$ cat config.mk
export PLATFORM = ihp-sg13g2
export DESIGN_NAME = poly_horner_seq
export DESIGN_NICKNAME = d
export VERILOG_FILES = /design/src/rtl/poly_horner_seq.sv
export SDC_FILE = /design/constraint.sdc
export NUM_CORES = 2
export LEC_CHECK = 0
export BUFFER_PORTS_ARGS = -buffer_cell sg13g2_buf_2
export CAP_MARGIN = 20
export CORE_MARGIN = 20
export CORE_UTILIZATION = 57
export DETAILED_ROUTE_END_ITERATION = 8
export PLACE_DENSITY_LB_ADDON = 0.2
export REMOVE_ABC_BUFFERS = 1
export SYNTH_ARGS = -nofsm -noshare
export SYNTH_HDL_FRONTEND = slang
export SYNTH_SLANG_ARGS = --single-unit
$ cat constraint.sdc
create_clock -name in_clock -period 4.9 [get_ports in_clock]
set_clock_uncertainty 0.2 [all_clocks]
set_input_delay 0.245 -clock in_clock [delete_from_list [all_inputs] [get_ports in_clock]]
set_output_delay 0.245 -clock in_clock [all_outputs]
set_load 0.05 [all_outputs]
$ cat src/rtl/poly_horner_seq.sv
// poly_horner_seq: sequential Horner-rule polynomial evaluator with stream handshakes
module poly_horner_seq #(
  parameter int DATA_W = 16,
  parameter int DEGREE = 3,
  parameter int COEF_W = 8,
  parameter logic [(DEGREE+1)*COEF_W-1:0] COEFS = {8'd1, 8'd2, 8'd1, 8'd1},
  parameter int OUT_W = 48
) (
  input  logic              in_clock,
  input  logic              in_reset,
  input  logic              axis_s_tvalid,
  output logic              axis_s_tready,
  input  logic [DATA_W-1:0] axis_s_tdata,
  output logic              axis_m_tvalid,
  input  logic              axis_m_tready,
  output logic [OUT_W-1:0]  axis_m_tdata,
  output logic              axis_m_tuser,
  output logic              busy
);
  localparam int SW = OUT_W + DATA_W + 1;
  typedef enum logic [1:0] {IDLE, CALC, OUT} state_t;
  state_t state;
  logic [OUT_W-1:0] acc;
  logic [DATA_W-1:0] x;
  logic [3:0] cnt;
  logic [3:0] idx;
  logic ovf;
  logic [COEF_W-1:0] coef;
  logic [SW-1:0] step;
  logic step_ovf;
  assign axis_s_tready = state == IDLE;
  assign axis_m_tvalid = state == OUT;
  assign busy = state != IDLE;
  // one Horner multiply-add, wide enough that the carry-out above OUT_W is never lost
  always_comb begin
    idx = cnt - 4'd1;
    coef = COEF_W'(COEFS >> (int'(idx) * COEF_W));
    step = SW'(acc) * SW'(x) + SW'(coef);
    step_ovf = |step[SW-1:OUT_W];
  end
  // control FSM; result registers only change when a new result completes
  always_ff @(posedge in_clock) begin
    if (in_reset) begin
      state <= IDLE;
      acc <= '0;
      x <= '0;
      cnt <= '0;
      ovf <= 1'b0;
      axis_m_tdata <= '0;
      axis_m_tuser <= 1'b0;
    end else begin
      case (state)
        IDLE: if (axis_s_tvalid) begin
          x <= axis_s_tdata;
          acc <= OUT_W'(COEFS[DEGREE*COEF_W +: COEF_W]);
          ovf <= 1'b0;
          cnt <= 4'(DEGREE);
          state <= CALC;
        end
        CALC: begin
          acc <= step[OUT_W-1:0];
          ovf <= ovf | step_ovf;
          cnt <= idx;
          if (cnt == 4'd1) begin
            state <= OUT;
            axis_m_tdata <= step[OUT_W-1:0];
            axis_m_tuser <= ovf | step_ovf;
          end
        end
        OUT: if (axis_m_tready) state <= IDLE;
        default: state <= IDLE;
      endcase
    end
  end
endmodule

# --- After elaboration in Yosys (flattened, before gate mapping) ---
# Index checks and enable logic that the tools add are counted.
op_classes:
  n_addsub: 2
  mul: 1
  n_eq_ne: 6
  shift: 1
  n_mux: 10
  bitwise_logic: 1
  reduce_logical: 8
op_table:
  columns: ["cell", "n"]
  rows:
  - ["case mux 48 bit (2 select lines)", 1]
  - ["adder 64 x 8 -> 65 bit", 1]
  - ["multiplier 48 x 16 -> 64 bit", 1]
  - ["2-to-1 mux 48 bit", 1]
  - ["right shift 25 x 7 -> 8 bit, first input constant", 1]
  - ["OR reduction 17 bit", 1]
  - ["case mux 4 bit (2 select lines)", 1]
  - ["2-to-1 mux 2 bit", 3]
  - ["case mux 2 bit (3 select lines)", 1]
  - ["AND reduction 2 bit", 3]
  - ["== test 4 x 1 -> 1 bit, second input constant", 1]
  - ["2-to-1 mux 4 bit", 1]
  - ["inequality test 2 bit, second input constant", 2]
  - ["nonzero test 2 bit", 2]
  - ["subtractor 4 x 1 -> 4 bit, second input constant", 1]
  - ["AND reduction 3 bit", 1]
  - ["== test 2 x 1 -> 1 bit, second input constant", 1]
  - ["== test 2 bit, second input constant", 1]
  - ["zero test 2 bit", 1]
  - ["inequality test 2 x 1 -> 1 bit, second input constant", 1]
  - ["case mux 1 bit (2 select lines)", 1]
  - ["2-to-1 mux 1 bit", 1]
  - ["OR 1 bit", 1]
totals:
  register_bits: 120
  input_bits: 20
  out_inout_bits: 52
  wordCells: 36

# --- Longest topological paths before layout ---
logic_depth:
  ltp_word: 6
  depth_mapped: 39
  depth_no_buf: 26

# --- Worst setup path after synthesis ---
# No wires, ideal clock.
synth_path:
  kind: "reg2reg"
  startpoint: "register x[6]"
  endpoint: "register ovf"
  setup_ns: 0.124
  t_arrival_ns: 3.948
  t_required_ns: 4.576
  setup_slack_ns: 0.628
  path_stages_with_launch: 35
  path_buffers: 8
  period_less_slack_ns: 4.272
  cell_sequence: "dfrbpq_1 -> buf_4 -> buf_16 -> nand2_1 -> and2_1 -> o21ai_1 -> xnor2_1 -> xnor2_1 -> mux2_1 -> buf_2 -> a21o_1 -> buf_2 -> a22oi_1 -> and3_1 -> buf_2 -> nor2_1 -> buf_2 -> mux2_1 -> a221oi_1 -> o21ai_1 -> buf_1 -> nand4_1 -> and4_1 -> o21ai_1 -> a21o_1 -> a221oi_1 -> buf_2 -> nand3_1 -> a21oi_2 -> nand4_1 -> a221oi_1 -> nand4_1 -> or4_1 -> a22oi_1 -> nor2_1"
synth_via:
  elab_chain_cells: 5
synth_rtl:
  columns: ["item", "line_no", "rtl"]
  rows:
  - ["start: declaration", "24", "logic [DATA_W-1:0] x;"]
  - ["start signal: assignment", "54", "x <= axis_s_tdata;"]
  - ["multiplier 48 x 16 -> 64 bit", "38", "step = SW'(acc) * SW'(x) + SW'(coef);"]
  - ["adder 64 x 8 -> 65 bit", "38", null]
  - ["OR reduction 17 bit", "39", "step_ovf = |step[SW-1:OUT_W];"]
  - ["OR 1 bit", "62", "ovf <= ovf | step_ovf;"]
  - ["case mux 1 bit (2 select lines)", "52", "case (state)"]
  - ["end signal: assignment", "62", null]
  - ["end: declaration", "27", "logic ovf;"]
# Every way passes these cells.
# A chain may end at the register's enable or synchronous reset.

# --- Worst setup path in the final report ---
layout_path:
  startpoint: "register x[3]"
  endpoint: "register ovf"
# Same word-level chain as after synthesis.

==> impl_results.rst <==
.. list-table::
   :header-rows: 1

   * - Metric
     - Value
   * - Critical R2R Launch
     - x[3]$_SDFFE_PP0P_
   * - Mean routed wirelength per cell
     - 22.7 um
   * - Multiplexer share of the synthesized area
     - 0.00959
   * - Worst R2R Setup Slack
     - -0.24 ns
   * - Finished Layout Cells
     - around 8500
   * - Yosys cell types
     - 37
   * - First-pass GRT wire length
     - around 300 mm
   * - Post-detailed-routing wire length
     - between 150 and 200 mm
   * - RSZ-0062 raised after global routing
     - true
   * - Parity-gate share of the synthesized area counting xor and xnor cells
     - 0.238
   * - DIE WIDTH
     - ~420 um
   * - Period Utilization, post-route
     - 1.05
   * - Total of max-cap violations
     - 0
   * - Tmin final
     - between 5 and 6 ns
   * - Number of antenna violations at the first check in global routing
     - 0
   * - Clock tree sinks
     - 120
   * - Area growth syn-to-layout
     - 10.6%
   * - Slew of the pin with the lowest slew margin
     - 0.461 ns
   * - Setup WS post-layout
     - -0.244 ns
   * - Setup tns final
     - -0.458 ns
   * - WP data arrival
     - about 5.1 ns
   * - Topmost layer with routed signal wires
     - Metal5
   * - Vias in the first global route
     - between 40000 and 50000
   * - Nature of the critical path startpoint
     - flip-flop
   * - Core region area
     - roughly 140000 sq um
   * - CP required
     - around 5 ns
   * - Routed Metal2 length
     - 93.6 mm
   * - Final Wtd Congestion
     - 0.505
   * - Count of input and output buffers
     - 71
   * - Final antenna-violating net count
     - 0
   * - Power per Cell Area
     - around 45 nW/um^2
   * - Worst hold-check path type
     - in -> reg
   * - Average cell area after synthesis
     - roughly 11 sq um
   * - Via/cell ratio
     - 6.12
   * - Number of nets in the layout
     - approximately 8600
   * - Yosys synthesis warning count
     - 1
   * - Max IR drop VDD
     - between 5000 and 6000 uV
   * - DR vias
     - 52200
   * - Kind of end point of the critical path
     - flip-flop
   * - Clock root buffer master
     - buf_16
   * - Number of H-tree branching levels
     - 5
   * - Cts bufs inserted
     - approximately 50
   * - Dominant combinational cell family by area after synthesis
     - simple AND/OR/NAND/NOR gates
   * - Start point of the worst hold path
     - axis_s_tdata[14]
   * - HPWL after detailed placement
     - roughly 160 mm
   * - GRT Resource Usage Total
     - 0.137
   * - Sequential-to-total area share from yosys stat
     - 0.0721
   * - Setup WS pre-CTS
     - -0.387 ns
   * - Category of cells accounting for the largest share of critical-path delay
     - compound AO/OA/AOI/OAI gates
   * - Ys flop type
     - dfrbpq_1
   * - Final number of max-transition violations
     - 0
   * - Largest net degree at the start of global routing
     - 17
   * - Total Power
     - slightly above 4 mW
   * - Critical path buffers and inverters
     - 11
   * - Critical-path top delay cell
     - a221oi_1
   * - Later-pin clock latency in the skew report
     - approximately 0.31 ns
   * - Metal3 Routed Length
     - 87.1 mm
   * - Worst hold path depth
     - 3
   * - # rows
     - 99
   * - Clock transition at the register clock pins on the worst setup and hold paths after CTS
     - 0.03 ns
   * - Run status
     - finished with violations
   * - Synth Register Bits
     - 120
   * - Violations in the final reports
     - max-fanout violations, negative setup slack
   * - Clock tree from TritonCTS
     - built
   * - Total length of routed Metal4 wires
     - 13.1 mm
   * - Top Ports
     - 72
   * - Delay of the slowest cell on the worst path
     - 0.30 ns
   * - Synthesized netlist cell count
     - 7517
   * - Post-route DRC violation count
     - 0
   * - Iter 0 DRT Violations
     - 3436
   * - TritonRoute pass-1 iters
     - 5
   * - Fmax achieved
     - slightly below 200 MHz
   * - Final setup violation count
     - 2
   * - Initial core utilization
     - 0.577
   * - Maximum net fanout on the critical path
     - 8
   * - Die outline height
     - between 400 and 500 um
   * - Fraction of the mapped netlist area in simple logic gates
     - 0.316
   * - Inserted tap cell count
     - 0
   * - Final hold violation count
     - 0
   * - Complex-gate fraction of the synthesized area
     - 0.215
   * - Diode insertion count for antenna repair
     - 0
   * - Number of cells on the worst reg-to-reg path
     - 37
   * - Remaining global-route overflow
     - 0
   * - Layout cell share with drive strength beyond 1
     - 0.0695
   * - Post-synth design cell area
     - ~82000 sq um
   * - Die Outline Area
     - approximately 180000 sq um
   * - Setup Crit Path Kind
     - reg -> reg
   * - Pleak
     - ~3600 nW
   * - Headroom to the max-slew limit
     - 0.816
   * - Number of max-fanout violations in the final report
     - 1
   * - Cell count after placement
     - a little over 8000
   * - Max Buffers Root-to-Sink
     - 3
   * - Hold-critical path endpoint
     - x[14]$_SDFFE_PP0P_
   * - End of the worst register-to-register path
     - ovf$_SDFFE_PP0P_
## state kept, by name, summed over array words and instances (netlist names)
name and cells:
acc 48, axis_m_tdata 48, x 16, cnt 4, state 2, axis_m_tuser 1
ovf 1
## final cells by class
| cell class | count | area (sq um) |
|---|---|---|
| multi-input cells | 6176 | 63800 |
| fillers | 8166 | 51200 |
| repair buffers | 1878 | 16400 |
| flip-flops and latches | 120 | 5910 |
| clock buffers | 49 | 2220 |
| inverters | 186 | 1010 |
| tie cells | 120 | 871 |
| clock inverters | 8 | 43.5 |
## cells in the mapped netlist (41+ instances only)
cell type,count,area [sq um]
a22oi_1,289,3140
or2_1,172,1560
nor2b_1,62,562
buf_1,553,4010
buf_8,138,3260
and2_1,194,1760
mux2_1,41,744
nand4_1,257,2800
nor3_1,103,934
buf_4,114,1650
and3_1,51,648
a221oi_1,70,1020
buf_2,224,2030
dfrbpq_1,120,5880
o21ai_1,711,6450
nand2b_1,130,1180
xor2_1,309,4490
a21oi_1,461,4180
nand3_1,174,1580
inv_1,186,1010
nor2_1,425,3080
nand2_1,1327,9630
a21o_1,206,2620
xnor2_1,1028,14900
## placed cells by master, fill, tap and decap left out, drive strengths merged, types with 17 or more instances in the layout
cell type	count
a22oi	289
nand3	174
or3	38
a21oi	473
and4	30
nor2b	62
nand4	257
inv	194
o21ai	711
or4	17
xor2	309
dfrbpq	120
nand3b	29
nor3	106
nand2b	130
buf	1911
or2	172
xnor2	1028
mux2	41
a221oi	70
and3	51
nor4	25
nand2	1333
nor2	430
and2	194
tiehi	120
a21o	206
## logic make-up (layout without fill, tap and decap cells)
logic type	Yosys count	count (layout)
XOR/XNOR	1337	1337
other	1	120
multiplexers	42	42
AND/OR/NAND/NOR	3048	3048
AO/OA/AOI/OAI	1749	1749
flip-flops	120	120
buffers and inverters	1220	2121
## worst max-delay path by stage
stage | from | endpoint | slack [ns] | cells after the start
after floorplan | x[8]$_SDFFE_PP0P_ | ovf$_SDFFE_PP0P_ | -0.38 | 26
after global placement | x[12]$_SDFFE_PP0P_ | ovf$_SDFFE_PP0P_ | -0.35 | 34
after detailed placement | acc[10]$_SDFFE_PP0P_ | ovf$_SDFFE_PP0P_ | -0.39 | 33
after CTS | x[12]$_SDFFE_PP0P_ | ovf$_SDFFE_PP0P_ | -0.09 | 37
after global routing | x[3]$_SDFFE_PP0P_ | ovf$_SDFFE_PP0P_ | -0.55 | 37
final | x[3]$_SDFFE_PP0P_ | ovf$_SDFFE_PP0P_ | -0.24 | 37
## power by group
| part | internal (mW) | switching (mW) |
|---|---|---|
| combinational | 0.236 | 0.410 |
| clock | 1.45 | 0.583 |
| sequential | 1.36 | 0.0178 |
| total | 3.05 | 1.01 |
## metal layers
metal	track usage	up-vias
Metal5	0	-
Metal4	0.00657	12
Metal3	0.227	2033
Metal2	0.323	23400
Metal1	-	26800
## worst register-to-register path: cells and delay by family (launching register included)
family                    cells  stage delay (ns)
DFF                           1             0.20
AOI/OAI and AO/OA            10             1.31
buffers and inverters        11             1.21
xor gates and xnor gates      7             1.03
and+or+nand+nor               9             1.08
## stage by stage
| stage | hold slack, ns | cell area (sq um) | util |
|---|---|---|---|
| 2_1_floorplan | 0.0957 | 71300 | - |
| 3_3_place_gp | 0.0833 | 85500 | 0.605 |
| 3_5_place_dp | 0.0915 | 85500 | 0.605 |
| 4_1_cts | 0.00689 | 89200 | 0.631 |
| 5_1_grt | 0.0407 | 90200 | 0.638 |
| 6_report | 0.0430 | 90200 | 0.638 |
## timing repair
action	4_1_cts	5_1_grt
gates resized for setup	74	75
endpoints found under the setup margin	7	32
pin swaps	131	111
hold buffers	15	1
hold endpoints to repair	17	1
setup buffers	101	88
Power figures use the tool's default switching activity.
